**src/rtl/issue_scheduler_pkg.sv**
```systemverilog
// Shared types for the dual-issue scheduler: functional-type codes, FSM encoding
// and the issue-payload record carried from decode to dispatch.
package pa_pkg;

  localparam int unsigned PA_DATA_W = 16;
  localparam int unsigned PA_REG_W  = 5;
  localparam int unsigned OPC_W     = 7;
  localparam int unsigned STAT_W    = 2;
  localparam int unsigned FT_W      = 2;

  typedef enum logic [FT_W-1:0] {
    FT_ARITH   = 2'd0,
    FT_LDST    = 2'd1,
    FT_BRANCH  = 2'd2,
    FT_ILLEGAL = 2'd3
  } func_type_e;

  localparam logic [0:0] ST_PAIR   = 1'b0;
  localparam logic [0:0] ST_HOLD_B = 1'b1;

  typedef struct packed {
    logic                 is_wb;
    logic [FT_W-1:0]      func_type;
    logic [PA_REG_W-1:0]  wb_addr;
    logic [OPC_W-1:0]     op_code;
    logic [PA_DATA_W-1:0] p_operand;
    logic [PA_DATA_W-1:0] s_operand;
    logic [STAT_W-1:0]    op_status;
  } issue_t;

endpackage

```
**src/rtl/issue_scheduler_if.sv**
```systemverilog
// Decode-pair input bundle and registered issue outputs of the scheduler.
interface issue_scheduler_if #(
  parameter int unsigned DATA_W = 16,
  parameter int unsigned REG_W  = 5,
  parameter int unsigned CNT_W  = 16
);
  logic              flushBack_i;
  logic              validA_i, validB_i;
  logic              ready_o;
  logic              isWbA_i, isWbB_i;
  logic [1:0]        functionalTypeA_i, functionalTypeB_i;
  logic [REG_W-1:0]  wbAddressA_i, wbAddressB_i;
  logic [REG_W-1:0]  srcP_A_i, srcP_B_i, srcS_A_i, srcS_B_i;
  logic              useP_A_i, useP_B_i, useS_A_i, useS_B_i;
  logic [6:0]        opCodeA_i, opCodeB_i;
  logic [DATA_W-1:0] pOperandA_i, pOperandB_i, sOperandA_i, sOperandB_i;
  logic [1:0]        operationStatusA_i, operationStatusB_i;

  logic              enableA_o, enableB_o;
  logic              isWbA_o, isWbB_o;
  logic [1:0]        functionalTypeA_o, functionalTypeB_o;
  logic [REG_W-1:0]  wbAddressA_o, wbAddressB_o;
  logic [6:0]        opCodeA_o, opCodeB_o;
  logic [DATA_W-1:0] pOperandA_o, pOperandB_o, sOperandA_o, sOperandB_o;
  logic [1:0]        operationStatusA_o, operationStatusB_o;
  logic [CNT_W-1:0]  splitCount_o;
  logic              illegal_o;

  modport slave (
    input  flushBack_i, validA_i, validB_i, isWbA_i, isWbB_i,
           functionalTypeA_i, functionalTypeB_i, wbAddressA_i, wbAddressB_i,
           srcP_A_i, srcP_B_i, srcS_A_i, srcS_B_i,
           useP_A_i, useP_B_i, useS_A_i, useS_B_i,
           opCodeA_i, opCodeB_i, pOperandA_i, pOperandB_i, sOperandA_i, sOperandB_i,
           operationStatusA_i, operationStatusB_i,
    output ready_o, enableA_o, enableB_o, isWbA_o, isWbB_o,
           functionalTypeA_o, functionalTypeB_o, wbAddressA_o, wbAddressB_o,
           opCodeA_o, opCodeB_o, pOperandA_o, pOperandB_o, sOperandA_o, sOperandB_o,
           operationStatusA_o, operationStatusB_o, splitCount_o, illegal_o
  );

  modport master (
    output flushBack_i, validA_i, validB_i, isWbA_i, isWbB_i,
           functionalTypeA_i, functionalTypeB_i, wbAddressA_i, wbAddressB_i,
           srcP_A_i, srcP_B_i, srcS_A_i, srcS_B_i,
           useP_A_i, useP_B_i, useS_A_i, useS_B_i,
           opCodeA_i, opCodeB_i, pOperandA_i, pOperandB_i, sOperandA_i, sOperandB_i,
           operationStatusA_i, operationStatusB_i,
    input  ready_o, enableA_o, enableB_o, isWbA_o, isWbB_o,
           functionalTypeA_o, functionalTypeB_o, wbAddressA_o, wbAddressB_o,
           opCodeA_o, opCodeB_o, pOperandA_o, pOperandB_o, sOperandA_o, sOperandB_o,
           operationStatusA_o, operationStatusB_o, splitCount_o, illegal_o
  );
endinterface

```
**src/rtl/issue_scheduler_hazard_check.sv**
```systemverilog
// Combinational pair-conflict detection: two branches, or B reading A's destination.
module hazard_check
  import pa_pkg::*;
#(
  parameter int unsigned REG_W = PA_REG_W
) (
  input  logic             valid_a_i,
  input  logic             valid_b_i,
  input  logic [FT_W-1:0]  type_a_i,
  input  logic [FT_W-1:0]  type_b_i,
  input  logic             is_wb_a_i,
  input  logic [REG_W-1:0] wb_addr_a_i,
  input  logic             use_p_b_i,
  input  logic [REG_W-1:0] src_p_b_i,
  input  logic             use_s_b_i,
  input  logic [REG_W-1:0] src_s_b_i,
  output logic             conflict_c_o
);
  logic both_branch_c;
  logic raw_c;
  logic any_illegal_c;

  assign both_branch_c = (type_a_i == FT_BRANCH) && (type_b_i == FT_BRANCH);
  // Register 0 is an ordinary register here; no zero-register exemption.
  assign raw_c = is_wb_a_i && ((use_p_b_i && (src_p_b_i == wb_addr_a_i)) ||
                               (use_s_b_i && (src_s_b_i == wb_addr_a_i)));
  // An illegal slot never dispatches, so there is no ordering to protect.
  assign any_illegal_c = (type_a_i == FT_ILLEGAL) || (type_b_i == FT_ILLEGAL);

  assign conflict_c_o = valid_a_i && valid_b_i && !any_illegal_c && (both_branch_c || raw_c);
endmodule

```
**src/rtl/issue_scheduler.sv**
```systemverilog
// Dual-issue scheduler: issues a decode pair together, or splits it across two
// cycles (A then held B) on a branch pair or an A->B register dependency.
module issue_scheduler
  import pa_pkg::*;
#(
  parameter int unsigned DATA_W = PA_DATA_W,
  parameter int unsigned REG_W  = PA_REG_W,
  parameter int unsigned CNT_W  = 16
) (
  input logic              clock_i,
  input logic              reset_i,
  issue_scheduler_if.slave bus
);
  logic [0:0]       state_q, state_d;
  issue_t           hold_q, hold_d;
  logic             hold_vld_q, hold_vld_d;
  issue_t           out_a_q, out_a_d, out_b_q, out_b_d;
  logic             en_a_q, en_a_d, en_b_q, en_b_d;
  logic             illegal_q, illegal_d;
  logic [CNT_W-1:0] split_cnt_q, split_cnt_d;

  issue_t pay_a_c, pay_b_c;
  logic   ill_a_c, ill_b_c, conflict_c, accept_c;
  logic   unused_src_a_c;

  // A-slot source operands never influence scheduling.
  assign unused_src_a_c = ^{bus.srcP_A_i, bus.srcS_A_i, bus.useP_A_i, bus.useS_A_i};

  assign pay_a_c = '{is_wb: bus.isWbA_i, func_type: bus.functionalTypeA_i,
                     wb_addr: PA_REG_W'(bus.wbAddressA_i), op_code: bus.opCodeA_i,
                     p_operand: PA_DATA_W'(bus.pOperandA_i), s_operand: PA_DATA_W'(bus.sOperandA_i),
                     op_status: bus.operationStatusA_i};
  assign pay_b_c = '{is_wb: bus.isWbB_i, func_type: bus.functionalTypeB_i,
                     wb_addr: PA_REG_W'(bus.wbAddressB_i), op_code: bus.opCodeB_i,
                     p_operand: PA_DATA_W'(bus.pOperandB_i), s_operand: PA_DATA_W'(bus.sOperandB_i),
                     op_status: bus.operationStatusB_i};

  assign ill_a_c  = bus.validA_i && (bus.functionalTypeA_i == FT_ILLEGAL);
  assign ill_b_c  = bus.validB_i && (bus.functionalTypeB_i == FT_ILLEGAL);
  assign accept_c = (bus.validA_i || bus.validB_i) && (state_q == ST_PAIR);

  hazard_check #(.REG_W(REG_W)) u_hazard (
    .valid_a_i   (bus.validA_i),
    .valid_b_i   (bus.validB_i),
    .type_a_i    (bus.functionalTypeA_i),
    .type_b_i    (bus.functionalTypeB_i),
    .is_wb_a_i   (bus.isWbA_i),
    .wb_addr_a_i (bus.wbAddressA_i),
    .use_p_b_i   (bus.useP_B_i),
    .src_p_b_i   (bus.srcP_B_i),
    .use_s_b_i   (bus.useS_B_i),
    .src_s_b_i   (bus.srcS_B_i),
    .conflict_c_o(conflict_c)
  );

  always_ff @(posedge clock_i or negedge reset_i) begin
    if (!reset_i) begin
      state_q     <= ST_PAIR;
      hold_q      <= '0;
      hold_vld_q  <= 1'b0;
      out_a_q     <= '0;
      out_b_q     <= '0;
      en_a_q      <= 1'b0;
      en_b_q      <= 1'b0;
      illegal_q   <= 1'b0;
      split_cnt_q <= '0;
    end else begin
      state_q     <= state_d;
      hold_q      <= hold_d;
      hold_vld_q  <= hold_vld_d;
      out_a_q     <= out_a_d;
      out_b_q     <= out_b_d;
      en_a_q      <= en_a_d;
      en_b_q      <= en_b_d;
      illegal_q   <= illegal_d;
      split_cnt_q <= split_cnt_d;
    end
  end

  // Flush beats a pending held B; HOLD_B ignores the decode pair entirely.
  always_comb begin
    state_d     = state_q;
    hold_d      = hold_q;
    hold_vld_d  = hold_vld_q;
    out_a_d     = out_a_q;
    out_b_d     = out_b_q;
    en_a_d      = 1'b0;
    en_b_d      = 1'b0;
    illegal_d   = 1'b0;
    split_cnt_d = split_cnt_q;
    if (bus.flushBack_i) begin
      state_d    = ST_PAIR;
      hold_vld_d = 1'b0;
    end else if (state_q == ST_HOLD_B) begin
      en_b_d     = hold_vld_q;
      if (hold_vld_q) out_b_d = hold_q;
      hold_vld_d = 1'b0;
      state_d    = ST_PAIR;
    end else if (accept_c) begin
      illegal_d = ill_a_c || ill_b_c;
      if (bus.validA_i) begin
        out_a_d = pay_a_c;
        en_a_d  = !ill_a_c;
      end
      if (conflict_c) begin
        hold_d     = pay_b_c;
        hold_vld_d = 1'b1;
        state_d    = ST_HOLD_B;
        if (!(&split_cnt_q)) split_cnt_d = split_cnt_q + CNT_W'(1);
      end else if (bus.validB_i) begin
        out_b_d = pay_b_c;
        en_b_d  = !ill_b_c;
      end
    end
  end

  assign bus.ready_o            = (state_q == ST_PAIR) || bus.flushBack_i;
  assign bus.enableA_o          = en_a_q;
  assign bus.enableB_o          = en_b_q;
  assign bus.illegal_o          = illegal_q;
  assign bus.splitCount_o       = split_cnt_q;
  assign bus.isWbA_o            = out_a_q.is_wb;
  assign bus.isWbB_o            = out_b_q.is_wb;
  assign bus.functionalTypeA_o  = out_a_q.func_type;
  assign bus.functionalTypeB_o  = out_b_q.func_type;
  assign bus.wbAddressA_o       = REG_W'(out_a_q.wb_addr);
  assign bus.wbAddressB_o       = REG_W'(out_b_q.wb_addr);
  assign bus.opCodeA_o          = out_a_q.op_code;
  assign bus.opCodeB_o          = out_b_q.op_code;
  assign bus.pOperandA_o        = DATA_W'(out_a_q.p_operand);
  assign bus.pOperandB_o        = DATA_W'(out_b_q.p_operand);
  assign bus.sOperandA_o        = DATA_W'(out_a_q.s_operand);
  assign bus.sOperandB_o        = DATA_W'(out_b_q.s_operand);
  assign bus.operationStatusA_o = out_a_q.op_status;
  assign bus.operationStatusB_o = out_b_q.op_status;
endmodule

```
**src/flat_wrapper.sv**
```systemverilog
// flat-port wrapper written by rule: the top's interface ports become plain ports
module issue_scheduler_flat import pa_pkg::*;
#(
  parameter int unsigned DATA_W = PA_DATA_W,
  parameter int unsigned REG_W  = PA_REG_W,
  parameter int unsigned CNT_W  = 16
)
  (clock_i, reset_i, bus_flushBack_i, bus_validA_i, bus_validB_i, bus_isWbA_i, bus_isWbB_i, bus_functionalTypeA_i, bus_functionalTypeB_i, bus_wbAddressA_i, bus_wbAddressB_i, bus_srcP_A_i, bus_srcP_B_i, bus_srcS_A_i, bus_srcS_B_i, bus_useP_A_i, bus_useP_B_i, bus_useS_A_i, bus_useS_B_i, bus_opCodeA_i, bus_opCodeB_i, bus_pOperandA_i, bus_pOperandB_i, bus_sOperandA_i, bus_sOperandB_i, bus_operationStatusA_i, bus_operationStatusB_i, bus_ready_o, bus_enableA_o, bus_enableB_o, bus_isWbA_o, bus_isWbB_o, bus_functionalTypeA_o, bus_functionalTypeB_o, bus_wbAddressA_o, bus_wbAddressB_o, bus_opCodeA_o, bus_opCodeB_o, bus_pOperandA_o, bus_pOperandB_o, bus_sOperandA_o, bus_sOperandB_o, bus_operationStatusA_o, bus_operationStatusB_o, bus_splitCount_o, bus_illegal_o);
  issue_scheduler_if #(.DATA_W(DATA_W), .REG_W(REG_W), .CNT_W(CNT_W)) bus_i ();
  input logic clock_i;
  input logic reset_i;
  input wire logic [$bits(bus_i.flushBack_i)-1:0] bus_flushBack_i;
  input wire logic [$bits(bus_i.validA_i)-1:0] bus_validA_i;
  input wire logic [$bits(bus_i.validB_i)-1:0] bus_validB_i;
  input wire logic [$bits(bus_i.isWbA_i)-1:0] bus_isWbA_i;
  input wire logic [$bits(bus_i.isWbB_i)-1:0] bus_isWbB_i;
  input wire logic [$bits(bus_i.functionalTypeA_i)-1:0] bus_functionalTypeA_i;
  input wire logic [$bits(bus_i.functionalTypeB_i)-1:0] bus_functionalTypeB_i;
  input wire logic [$bits(bus_i.wbAddressA_i)-1:0] bus_wbAddressA_i;
  input wire logic [$bits(bus_i.wbAddressB_i)-1:0] bus_wbAddressB_i;
  input wire logic [$bits(bus_i.srcP_A_i)-1:0] bus_srcP_A_i;
  input wire logic [$bits(bus_i.srcP_B_i)-1:0] bus_srcP_B_i;
  input wire logic [$bits(bus_i.srcS_A_i)-1:0] bus_srcS_A_i;
  input wire logic [$bits(bus_i.srcS_B_i)-1:0] bus_srcS_B_i;
  input wire logic [$bits(bus_i.useP_A_i)-1:0] bus_useP_A_i;
  input wire logic [$bits(bus_i.useP_B_i)-1:0] bus_useP_B_i;
  input wire logic [$bits(bus_i.useS_A_i)-1:0] bus_useS_A_i;
  input wire logic [$bits(bus_i.useS_B_i)-1:0] bus_useS_B_i;
  input wire logic [$bits(bus_i.opCodeA_i)-1:0] bus_opCodeA_i;
  input wire logic [$bits(bus_i.opCodeB_i)-1:0] bus_opCodeB_i;
  input wire logic [$bits(bus_i.pOperandA_i)-1:0] bus_pOperandA_i;
  input wire logic [$bits(bus_i.pOperandB_i)-1:0] bus_pOperandB_i;
  input wire logic [$bits(bus_i.sOperandA_i)-1:0] bus_sOperandA_i;
  input wire logic [$bits(bus_i.sOperandB_i)-1:0] bus_sOperandB_i;
  input wire logic [$bits(bus_i.operationStatusA_i)-1:0] bus_operationStatusA_i;
  input wire logic [$bits(bus_i.operationStatusB_i)-1:0] bus_operationStatusB_i;
  output wire logic [$bits(bus_i.ready_o)-1:0] bus_ready_o;
  output wire logic [$bits(bus_i.enableA_o)-1:0] bus_enableA_o;
  output wire logic [$bits(bus_i.enableB_o)-1:0] bus_enableB_o;
  output wire logic [$bits(bus_i.isWbA_o)-1:0] bus_isWbA_o;
  output wire logic [$bits(bus_i.isWbB_o)-1:0] bus_isWbB_o;
  output wire logic [$bits(bus_i.functionalTypeA_o)-1:0] bus_functionalTypeA_o;
  output wire logic [$bits(bus_i.functionalTypeB_o)-1:0] bus_functionalTypeB_o;
  output wire logic [$bits(bus_i.wbAddressA_o)-1:0] bus_wbAddressA_o;
  output wire logic [$bits(bus_i.wbAddressB_o)-1:0] bus_wbAddressB_o;
  output wire logic [$bits(bus_i.opCodeA_o)-1:0] bus_opCodeA_o;
  output wire logic [$bits(bus_i.opCodeB_o)-1:0] bus_opCodeB_o;
  output wire logic [$bits(bus_i.pOperandA_o)-1:0] bus_pOperandA_o;
  output wire logic [$bits(bus_i.pOperandB_o)-1:0] bus_pOperandB_o;
  output wire logic [$bits(bus_i.sOperandA_o)-1:0] bus_sOperandA_o;
  output wire logic [$bits(bus_i.sOperandB_o)-1:0] bus_sOperandB_o;
  output wire logic [$bits(bus_i.operationStatusA_o)-1:0] bus_operationStatusA_o;
  output wire logic [$bits(bus_i.operationStatusB_o)-1:0] bus_operationStatusB_o;
  output wire logic [$bits(bus_i.splitCount_o)-1:0] bus_splitCount_o;
  output wire logic [$bits(bus_i.illegal_o)-1:0] bus_illegal_o;
  assign bus_i.flushBack_i = bus_flushBack_i;
  assign bus_i.validA_i = bus_validA_i;
  assign bus_i.validB_i = bus_validB_i;
  assign bus_i.isWbA_i = bus_isWbA_i;
  assign bus_i.isWbB_i = bus_isWbB_i;
  assign bus_i.functionalTypeA_i = bus_functionalTypeA_i;
  assign bus_i.functionalTypeB_i = bus_functionalTypeB_i;
  assign bus_i.wbAddressA_i = bus_wbAddressA_i;
  assign bus_i.wbAddressB_i = bus_wbAddressB_i;
  assign bus_i.srcP_A_i = bus_srcP_A_i;
  assign bus_i.srcP_B_i = bus_srcP_B_i;
  assign bus_i.srcS_A_i = bus_srcS_A_i;
  assign bus_i.srcS_B_i = bus_srcS_B_i;
  assign bus_i.useP_A_i = bus_useP_A_i;
  assign bus_i.useP_B_i = bus_useP_B_i;
  assign bus_i.useS_A_i = bus_useS_A_i;
  assign bus_i.useS_B_i = bus_useS_B_i;
  assign bus_i.opCodeA_i = bus_opCodeA_i;
  assign bus_i.opCodeB_i = bus_opCodeB_i;
  assign bus_i.pOperandA_i = bus_pOperandA_i;
  assign bus_i.pOperandB_i = bus_pOperandB_i;
  assign bus_i.sOperandA_i = bus_sOperandA_i;
  assign bus_i.sOperandB_i = bus_sOperandB_i;
  assign bus_i.operationStatusA_i = bus_operationStatusA_i;
  assign bus_i.operationStatusB_i = bus_operationStatusB_i;
  assign bus_ready_o = bus_i.ready_o;
  assign bus_enableA_o = bus_i.enableA_o;
  assign bus_enableB_o = bus_i.enableB_o;
  assign bus_isWbA_o = bus_i.isWbA_o;
  assign bus_isWbB_o = bus_i.isWbB_o;
  assign bus_functionalTypeA_o = bus_i.functionalTypeA_o;
  assign bus_functionalTypeB_o = bus_i.functionalTypeB_o;
  assign bus_wbAddressA_o = bus_i.wbAddressA_o;
  assign bus_wbAddressB_o = bus_i.wbAddressB_o;
  assign bus_opCodeA_o = bus_i.opCodeA_o;
  assign bus_opCodeB_o = bus_i.opCodeB_o;
  assign bus_pOperandA_o = bus_i.pOperandA_o;
  assign bus_pOperandB_o = bus_i.pOperandB_o;
  assign bus_sOperandA_o = bus_i.sOperandA_o;
  assign bus_sOperandB_o = bus_i.sOperandB_o;
  assign bus_operationStatusA_o = bus_i.operationStatusA_o;
  assign bus_operationStatusB_o = bus_i.operationStatusB_o;
  assign bus_splitCount_o = bus_i.splitCount_o;
  assign bus_illegal_o = bus_i.illegal_o;
  issue_scheduler #(.DATA_W(DATA_W), .REG_W(REG_W), .CNT_W(CNT_W)) u_core (.clock_i(clock_i), .reset_i(reset_i), .bus(bus_i));
endmodule
```
**config.mk**
```make
export PLATFORM = ihp-sg13g2
export DESIGN_NAME = issue_scheduler_flat
export DESIGN_NICKNAME = d
export VERILOG_FILES = /design/src/rtl/issue_scheduler_pkg.sv /design/src/rtl/issue_scheduler_if.sv /design/src/rtl/issue_scheduler_hazard_check.sv /design/src/rtl/issue_scheduler.sv /design/src/flat_wrapper.sv
export SDC_FILE = /design/constraint.sdc
export NUM_CORES = 1
export LEC_CHECK = 0
export BUFFER_PORTS_ARGS = -buffer_cell sg13g2_buf_2
export CORE_MARGIN = 30
export CORE_UTILIZATION = 56
export DETAILED_ROUTE_END_ITERATION = 6
export HOLD_SLACK_MARGIN = 0.12
export MAX_ROUTING_LAYER = Metal4
export PLACE_DENSITY_LB_ADDON = 0.3
export SYNTH_ARGS = -nofsm -noshare
export SYNTH_HDL_FRONTEND = slang
export SYNTH_SLANG_ARGS = --single-unit
```
**constraint.sdc**
```tcl
create_clock -name clock_i -period 2.8 [get_ports clock_i]
set_clock_uncertainty 0.1 [all_clocks]
set_input_delay 0.28 -clock clock_i [delete_from_list [all_inputs] [get_ports clock_i]]
set_output_delay 0.28 -clock clock_i [all_outputs]
set_load 0.005 [all_outputs]
```
==> results of run 1 <==
==> synth_stat cells (3+ instances only) <==
library cell / number
mux2_1: 101
xor2_1: 16
nor4_1: 12
o21ai_1: 5
buf_1: 23
buf_8: 8
buf_2: 6
nand2b_1: 4
nor2_1: 103
nor3_1: 3
or2_1: 4
and4_1: 3
nand2_1: 14
inv_1: 55
a221oi_1: 50
dfrbpq_1: 168
a21oi_1: 3
nand3_1: 7
xnor2_1: 4
nand4_1: 4
buf_4: 5
a21o_1: 3
==> where the power goes <==
group	internal (W)	total (W)	switching, W
logic	0.000394	0.000691	0.000297
registers	0.00360	0.00372	0.000116
clock network	0.00170	0.00252	0.000813
==> worst max-delay path, delay by kind of cell <==
kind                      cells  cell delay (ns)
buffers and inverters         5             1.11
muxes                         1             0.18
xor gates and xnor gates      1             0.11
AOI/OAI and AO/OA             1             0.19
and+or+nand+nor               2             0.56
==> cells by family after synthesis <==
family | after synthesis | synth area share, %
AO/OA/AOI/OAI | 62 | 6.36
AND/OR/NAND/NOR | 162 | 10.1
flip-flops | 168 | 61.8
buffers and inverters | 97 | 5.87
XOR/XNOR | 20 | 2.18
multiplexers | 101 | 13.8
==> state kept, by name, summed over array words and instances, names as in the netlist <==
register                       count
u_core.bus.enableA_o               1
u_core.bus.enableB_o               1
u_core.bus.functionalTypeA_o       2
u_core.bus.functionalTypeB_o       2
u_core.bus.illegal_o               1
u_core.bus.isWbA_o                 1
u_core.bus.isWbB_o                 1
u_core.bus.opCodeA_o               7
u_core.bus.opCodeB_o               7
u_core.bus.operationStatusA_o      2
u_core.bus.operationStatusB_o      2
u_core.bus.pOperandA_o            16
u_core.bus.pOperandB_o            16
u_core.bus.sOperandA_o            16
u_core.bus.sOperandB_o            16
u_core.bus.splitCount_o           16
u_core.bus.wbAddressA_o            5
u_core.bus.wbAddressB_o            5
u_core.hold_q                     49
u_core.hold_vld_q                  1
u_core.state_q                     1
==> per-stage QoR <==
step           std cells  setup WS, ns  hold slack [ns]  total power [W]
2_1_floorplan        610          1.35            0.170          0.00395
5_1_grt             1043         0.429            0.204          0.00710
3_5_place_dp         881         0.581            0.178          0.00432
3_3_place_gp         881         0.613            0.178          0.00429
6_report            1043         0.500            0.187          0.00693
4_1_cts             1043         0.579            0.188          0.00689
==> path summary, 6_finish.rpt <==
path	startpoint	endpoint	slack [ns]	depth (start not counted)
max	bus_wbAddressA_i[4]	u_core.hold_q[42]	0.50	10
min	u_core.bus.splitCount_o[3]	u_core.bus.splitCount_o[3]	0.19	1
max reg2reg	u_core.state_q	u_core.bus.sOperandB_o[3]	1.01	8
min reg2reg	u_core.bus.splitCount_o[3]	u_core.bus.splitCount_o[3]	0.19	1
max in group asynchronous	reset_i	u_core.bus.pOperandB_o[5]	1.38	5
min in group asynchronous	reset_i	u_core.bus.wbAddressB_o[0]	0.42	2
==> metal layers <==
layer / part of all wire [%] / up-vias / wire length, um
Metal5: 0 / - / 0
Metal4: 3.9 / 0 / 1430
Metal3: 39 / 220 / 14400
Metal2: 57 / 3255 / 21200
Metal1: - / 3105 / -
==> final cells by class <==
class | count | area [um2]
timing repair buffer | 418 | 4430
multi-input combinational | 345 | 4310
fill | 774 | 4410
clock buffer | 49 | 1500
clock inverter | 8 | 43.5
sequential | 168 | 8230
inverter | 55 | 299
==> cells in the final DEF, fill, tap and decap left out, types with 2 or more instances in the layout <==
master         Yosys  layout
a21o_1             3       3
a21oi_1            3       3
a221oi_1          50      50
and2_1             2       2
and4_1             3       3
buf_1             23      73
buf_16             0      16
buf_2              6     239
buf_8              8      33
dfrbpq_1         168     168
dlygate4sd3_1      0     105
inv_1             55      63
mux2_1           101     101
nand2_1           14      14
nand2b_1           4       4
nand3_1            7       7
nand4_1            4       4
nor2_1           103     103
nor3_1             3       3
nor4_1            12      12
nor4_2             2       2
o21ai_1            5       5
or2_1              4       4
xnor2_1            4       4
xor2_1            16      16
==> impl_results.md, run 1 <==
* Kind of critical path: primary input to register
* Crit. End Element: register
* Die Span Y at 214 um
* Period utilization at 82.1%
* Number of global-route vias before repair at 6884
* Synthesized area per cell at 21.8 um2
* Post-Syn Nets at 737
* Worst Setup Start Kind: primary input
* Failing checks: fanout limit
* Most frequent CP cell: buf_2
* Slew Limit Headroom at 83.3%
* Yosys top cell area share at 61.8%
* # port buffers at 232
* WL final at 37000 um
* Actual slew at the worst max-slew pin at 0.419 ns
* Share of layout cells above drive strength 1 at 28.0%
* Final Slew Violations at 0
* Global-route wire length before repair at 54000 um
* Total of max-cap violations at 0
* Initial Util at 57.4%
* Req. time, crit path at 2.94 ns
* Max-fanout violation count at 1
* Die W at 214 um
* Area after DPL at 15600 um2
* IO Pins at 245
* Worst hold path class: register to register
* Clock tree buffer depth at 3
* TritonCTS clock tree: built
* Clk sinks at 168
* Ant. Diodes at 0
* Via/cell ratio at 6.31
* Arrival @ worst endpoint at 2.44 ns
* Prevailing post-synth register cell: dfrbpq_1
* CP Cell Sequence: dlygate4sd3_1, buf_2, xor2_1, nor4_2, a221oi_1, buf_1, nor2_1, buf_2, buf_2, mux2_1
* Metal4 usage at 0.412%
* GRT Metal3 Usage at 14.3%
* DRT iter0 DRCs at 456
* Slowest-stage cell, CP: dlygate4sd3_1
* Final Setup Violations at 0
* GPL Wtd Cong at 0.714
* Slowest Stage Delay on Critical Path at 0.38 ns
* Yosys top cell by area: dfrbpq_1
* Status: complete, but fails checks
* GRT Resource Usage Total at 14.5%
* #FFs+latches synth at 168
* Cell area after synthesis at 13300 um2
* Syn. warnings at 1
* Per-cell routed wire length at 35.5 um
* Post-route ant nets at 0
* Core footprint at 23200 um2
* Resize count post-CTS at 0
* Most crowded layer after global routing: Metal2
* Minimum clock period at 2.30 ns
* Sequential area share after synthesis at 61.8%
* Post-DP HPWL at 25500 um
* Initial antenna violation count at 0
* Post-Synthesis Cells at 610
* Cell area after layout at 18800 um2
* H-tree Lvls at 5
* DRC Markers at 0
* Final hold vios at 0
* Pin count of the biggest net entering global routing at 17
* Total gr overflow at 0
* Post-CTS Hold Fix Bufs at 105
* Die area at 45900 um2
* Metal2 Usage GRT at 28.7%
* Synth unique cells at 29
* # rows at 40
* Setup TNS at 0 ns
* RSZ-0062 raised after global routing: false
* Clk slew on worst S/H paths at 0.03 ns
* Num CTS Buffers at 49
* Setup Buffers After CTS at 0
* Max IR drop VDD at 7.55 mV
* Synth-to-layout area growth at 41.2%
* Nets at 1164
* Vias at 6580
* Leak pwr at 467 nW
* Clk root buf: buf_8
* Crit Path Max Fanout at 8
* PD cells at 368 nW/um2
* Drt pass-1 iters at 5
* F_max at 435 MHz
* Final Util at 81.0%
* Tapcells at 0
* Worst-Skew Late Latency at 0.37 ns
* Synth area leaders: dfrbpq_1 62%, mux2_1 14%, nor2_1 5.6%
Note: power is estimated with default switching activity, not from simulation.
==> inputs of run 2 (changes only) <==
ABC_AREA = 1   (was not set)
CORE_UTILIZATION = 47   (was 56)
clock period = 2.1 ns   (was 2.8 ns; I/O delays follow)
==> run 2 against run 1 <==
Compared with the run above: the flow still finishes with violations (fanout limit); combinational power increased by 37%; register-to-register slack got worse by 0.73 ns; largest power group unchanged; final cell count increased by 20%; design area increased by 3.3%; critical path depth increased by 5; synthesized cell count increased by 32%; non-clock buffer count increased by 17.
==> impl_results.md, run 2 <==
* Slew Limit Headroom at 89.2%
* DR WL Metal4 at 963 um
* F_max at 536 MHz
* Per-cell routed wire length at 27.2 um
* Setup Buffers After CTS at 0
* Cell area after synthesis at 13700 um2
* Post-route ant nets at 0
* Commonest cells in the netlist: 168 x dfrbpq_1, 129 x nand2_1, 120 x inv_1, 106 x o21ai_1, 61 x nor2_1
* Synth area leaders: dfrbpq_1 60%, o21ai_1 7.0%, nand2_1 6.8%
* GPL Wtd Cong at 0.718
* Actual slew at the worst max-slew pin at 0.272 ns
* Status: complete, but fails checks
* Clk sinks at 168
* Yosys top cell by area: dfrbpq_1
* Die Span Y at 231 um
* Syn. warnings at 1
* Resize count post-CTS at 0
* Leak pwr at 772 nW
* Die W at 231 um
* Total gr overflow at 0
* Clk root buf: buf_8
* Commonest cells after routing, fill and taps aside: 240 x buf_2, 168 x dfrbpq_1, 129 x nand2_1
* Clk slew on worst S/H paths at 0.02 ns
* Post-Syn Nets at 931
* TritonCTS clock tree: built
* Worst-Skew Late Latency at 0.37 ns
* Die area at 53400 um2
* Global-route wire length before repair at 51300 um
* Number of global-route vias before repair at 7005
* Total of max-cap violations at 0
* Core footprint at 29000 um2
* Max IR drop VDD at 6.89 mV
* Cell area after layout at 19400 um2
* Num CTS Buffers at 49
* Minimum clock period at 1.86 ns
* Slowest-stage cell, CP: dlygate4sd3_1
* RSZ-0062 raised after global routing: false
* Max-fanout violation count at 1
* Synthesized area per cell at 17.1 um2
* Crit Path Max Fanout at 8
* Via/cell ratio at 5.47
* Synth-to-layout area growth at 41.4%
* Final Slew Violations at 0
* Register area at 8230 um2
* Drt pass-1 iters at 4
* Setup ws final at 0.236 ns
* Fill cell count at 1322
* Clock tree buffer depth at 3
* Failing checks: fanout limit
* Post-CTS Hold Fix Bufs at 104
* # port buffers at 232
* Count leader, synth: dfrbpq_1
* Post-DP HPWL at 24600 um
* H-tree Lvls at 5
* Most frequent CP cell: nand2_1
* Multi-input gate area at 4450 um2
* DRT iter0 DRCs at 268
* GRT Resource Usage Total at 11.7%
* Place WS at 0.267 ns
* Synth unique cells at 25
* Post-Place Cells at 1089
* DRC Markers at 0
* Initial antenna violation count at 0
* Period utilization at 88.8%
* Commonest non-fill, non-tap cell in the layout: buf_2
* Prevailing post-synth register cell: dfrbpq_1
* Initial Util at 47.4%
* Arrival @ worst endpoint at 2.00 ns
* PD cells at 481 nW/um2
* CP Cell Sequence: dlygate4sd3_1, buf_2, xor2_1, nor3_1, nand3b_1, nand2_1, nand2_1, nand2_1, nand2_1, nor2_1, buf_4, buf_1, buf_1, nor2_1, a21oi_1
* Sequential area share after synthesis at 59.9%
* Yosys top cell area share at 59.9%
* Req. time, crit path at 2.24 ns
* Pin count of the biggest net entering global routing at 17
* Setup TNS at 0 ns
* Ant. Diodes at 0
* Final hold vios at 0
* Metal2 WL at 19300 um
* Area after DPL at 16200 um2
* Nets at 1371
* Crit. End Element: register
* Post-Synthesis Cells at 804
* Slowest Stage Delay on Critical Path at 0.37 ns
* IO Pins at 245
* Worst Setup Start Kind: primary input
* Kind of critical path: primary input to register
* Largest register by flop count: u_core.hold_q
* Final cell count without fillers at 1250
* Vias at 6839
* Metal3 Wirelength at 13800 um
* Largest register FFs at 49
* WL final at 34000 um
* Worst hold path class: register to register
* Share of layout cells above drive strength 1 at 23.8%
* # rows at 45
* Final Setup Violations at 0
* Tapcells at 0
* #FFs+latches synth at 168
run 2: cell count changes in the layout (fill, tap and decap cells not counted), sizes merged, moves of 6 or more:
| cell | before | now |
|---|---|---|
| nand2 | 14 | 131 |
| mux2 | 101 | 45 |
| buf | 362 | 380 |
| o21ai | 5 | 106 |
| a21oi | 3 | 54 |
| xor2 | 16 | 7 |
| nor4 | 14 | 1 |
| inv | 63 | 128 |
| a221oi | 50 | 0 |
| nor2b | 1 | 7 |
| nand3 | 7 | 35 |
| nor2 | 103 | 62 |
run 2: kinds of logic after synthesis:
kind of cell | after synthesis | synth area share, %
xor gates and xnor gates | 14 | 1.48
and+or+nand+nor | 249 | 14.2
muxes | 45 | 5.94
AOI/OAI and AO/OA | 162 | 10.7
DFF | 168 | 59.9
buffers and inverters | 166 | 7.80
run 2: critical path, delay by kind of cell:
| kind | cells | cell delay [ns] |
|---|---|---|
| AOI/OAI and AO/OA | 1 | 0.08 |
| xor gates and xnor gates | 1 | 0.10 |
| buffers and inverters | 5 | 0.95 |
| and+or+nand+nor | 8 | 0.65 |
run 2: layout make-up:
class                   count  area share (%)
repair buffers            435            23.5
multi-input cells         470            22.9
flip-flops and latches    168            42.3
clock buffers              49            7.74
clock inverters             8           0.224
inverters                 120            3.36
run 2: path summary, 6_finish.rpt:
kind                                          endpoint                  startpoint  slack (ns)  cells after the start
min reg2reg                 u_core.bus.wbAddressA_o[3]  u_core.bus.wbAddressA_o[3]        0.19                      2
min in group asynchronous   u_core.bus.pOperandA_o[13]                     reset_i        0.21                      2
max in group asynchronous    u_core.bus.pOperandB_o[1]                     reset_i        1.22                      4
max reg2reg                u_core.bus.splitCount_o[10]  u_core.bus.splitCount_o[0]        0.28                     12
min                         u_core.bus.wbAddressA_o[3]  u_core.bus.wbAddressA_o[3]        0.19                      2
max                                  u_core.hold_q[44]         bus_wbAddressA_i[2]        0.24                     15
run 2: per-layer routing:
layer,track usage [%],part of all wire [%],up-vias
Metal1,-,-,3604
Metal2,22.2,57,3123
Metal3,12.2,40,112
Metal4,0.508,2.8,0
Metal5,-,0,-
run 2: power by group:
group,switching (W),internal [W]
logic,0.000425,0.000522
clock network,0.00103,0.00227
registers,0.000164,0.00495
run 2: per-stage QoR:
step / power [W] / hold slack, ns / utilization, %
floorplan: 0.00545 / 0.163 / -
global placement: 0.00593 / 0.178 / 55.9
detailed placement: 0.00595 / 0.183 / 55.9
CTS: 0.00939 / 0.189 / 67.1
global route: 0.00968 / 0.212 / 67.1
finish: 0.00936 / 0.190 / 67.1
==> inputs of run 3 (changes only) <==
PLACE_DENSITY = 0.84   (was not set)
PLACE_DENSITY_LB_ADDON = not set   (was 0.3)
==> run 3 against run 2 <==
Compared with the run above: the run still ends with fanout limit unresolved; fmax is 1.8% lower; register-to-register slack worse by 0.02 ns; sequential share of layout area is 0.18 points lower; sequential power hardly changed.
==> impl_results.md, run 3 (same netlist as run 2, synthesis figures left out) <==
* CP Cell Sequence: dlygate4sd3_1, buf_2, xor2_1, nor3_1, nand3_1, nand2_1, nand2_1, nand2_1, nand2_1, nor2_1, buf_1, buf_1, buf_1, nor2_1, a21oi_1
* Crit. End Element: register
* Worst hold start: u_core.hold_vld_q
* Drt pass-1 iters at 4
* Most frequent CP cell: nand2_1
* Post-DP HPWL at 25100 um
* Buf+Inv Stages, Crit Path at 5
* Final Slew Violations at 0
* Fill cell count at 1275
* GRT Resource Usage Total at 12.6%
* Pin count of the biggest net entering global routing at 17
* Setup TNS at 0 ns
* Core footprint at 29000 um2
* Final hold vios at 0
* F_max at 527 MHz
* R2R Setup Slk at 0.26 ns
* GPL Wtd Cong at 0.750
* RR Endpoint: u_core.bus.splitCount_o[6]
* Max IR drop VDD at 10.7 mV
* Kind of critical path: primary input to register
* Slew Limit Headroom at 88.9%
* DRT iter0 DRCs at 434
* Total gr overflow at 0
* Commonest non-fill, non-tap cell in the layout: buf_2
* Worst-Skew Late Latency at 0.37 ns
* Via/cell ratio at 5.78
* Global-route wire length before repair at 55400 um
* Worst Setup Start Kind: primary input
* Tapcells at 0
* Slowest Stage Delay on Critical Path at 0.37 ns
* DRC Markers at 0
* Initial antenna violation count at 0
* Vias at 7268
* Share of layout cells above drive strength 1 at 23.5%
* Die Span Y at 231 um
* Synth-to-layout area growth at 42.0%
* Minimum clock period at 1.90 ns
* Per-cell routed wire length at 29.5 um
* Clk slew on worst S/H paths at 0.03 ns
* Actual slew at the worst max-slew pin at 0.277 ns
* Period utilization at 90.4%
* Delay-heaviest family, CP: buffers and inverters
* Total of max-cap violations at 0
* Req. time, crit path at 2.24 ns
* Arrival @ worst endpoint at 2.04 ns
* Die W at 231 um
* Nets at 1379
* RSZ-0062 raised after global routing: false
* TritonCTS clock tree: built
* H-tree Lvls at 5
* Clock tree buffer depth at 3
* Clk sinks at 168
* # rows at 45
* Final Setup Violations at 0
* # port buffers at 232
* Max-fanout violation count at 1
* Clk root buf: buf_8
* PD cells at 484 nW/um2
* Ant. Diodes at 0
* Die area at 53400 um2
* Post-route ant nets at 0
* Place WS at 0.170 ns
* Initial Util at 47.4%
* WL final at 37200 um
* Crit Path Max Fanout at 8
* Number of global-route vias before repair at 7280
* R2R Path Start: u_core.bus.splitCount_o[0]
* Commonest cells after routing, fill and taps aside: 239 x buf_2, 168 x dfrbpq_1, 129 x nand2_1
* Setup ws final at 0.202 ns
* Resize count post-CTS at 0
* Num CTS Buffers at 49
* Worst Hold End: u_core.hold_vld_q
* Slowest-stage cell, CP: dlygate4sd3_1
* WHS Path Cells at 2
* Largest register FFs at 49
* Worst hold path class: register to register
* Largest register by flop count: u_core.hold_q
* IO Pins at 245
* Status: complete, but fails checks
* Leak pwr at 777 nW
* Reg2reg path depth at 11
* Failing checks: fanout limit
run 3: how the worst max path moves through the flow:
stage / slack [ns] / startpoint / cells past startpoint / to
final: 0.20 / bus_wbAddressA_i[0] / 15 / u_core.hold_q[16]
after global routing: 0.03 / bus_wbAddressA_i[2] / 15 / u_core.hold_q[16]
after CTS: 0.15 / u_core.bus.splitCount_o[0] / 11 / u_core.bus.splitCount_o[6]
after detailed placement: 0.17 / u_core.bus.splitCount_o[0] / 11 / u_core.bus.splitCount_o[6]
after global placement: 0.27 / u_core.bus.splitCount_o[0] / 11 / u_core.bus.splitCount_o[12]
after floorplan: 0.36 / u_core.bus.splitCount_o[0] / 11 / u_core.bus.splitCount_o[9]
run 3: tightest hold or removal path, stage by stage (launching register included):
cell and delay [ns]:
dfrbpq_1 0.17, inv_1 0.03, a21oi_1 0.05
run 3: final cells by class:
| class | instances | area (um2) | area share [%] |
|---|---|---|---|
| flip-flops and latches | 168 | 8230 | 42.2 |
| repair buffers | 443 | 4640 | 23.8 |
| multi-input cells | 470 | 4450 | 22.8 |
| clock buffers | 49 | 1500 | 7.71 |
| inverters | 120 | 653 | 3.35 |
| clock inverters | 8 | 43.5 | 0.223 |
run 3: layer usage:
metal   track usage [%]  routed length (um)  part of all wire, %
Metal2             24.7               20700                   56
Metal3             12.9               14700                   40
Metal4            0.226                1670                  4.5
Metal5                -                   0                    0
run 3: through the flow:
| stage | utilization (%) | hold WS, ns | instances | total power, W | area (um2) |
|---|---|---|---|---|---|
| 3_3_place_gp | 56.0 | 0.178 | 1092 | 0.00592 | 16200 |
| 5_1_grt | 67.3 | 0.212 | 1258 | 0.00976 | 19500 |
| 6_report | 67.3 | 0.191 | 1258 | 0.00945 | 19500 |
| 4_1_cts | 67.3 | 0.191 | 1255 | 0.00942 | 19500 |
| 3_5_place_dp | 56.0 | 0.182 | 1092 | 0.00596 | 16200 |
| 2_1_floorplan | - | 0.163 | 804 | 0.00545 | 13700 |
run 3: timing repair:
action / CTS / global route
endpoints found under the hold margin: 155 / 0
hold buffers: 106 / 0
setup buffers: 0 / 3
setup endpoints to repair: 0 / 14
run 3: power by group:
group          switching, W  internal [W]  total (W)
Combinational      0.000449      0.000527   0.000976
Clock               0.00107       0.00227    0.00334
Sequential         0.000176       0.00495    0.00513
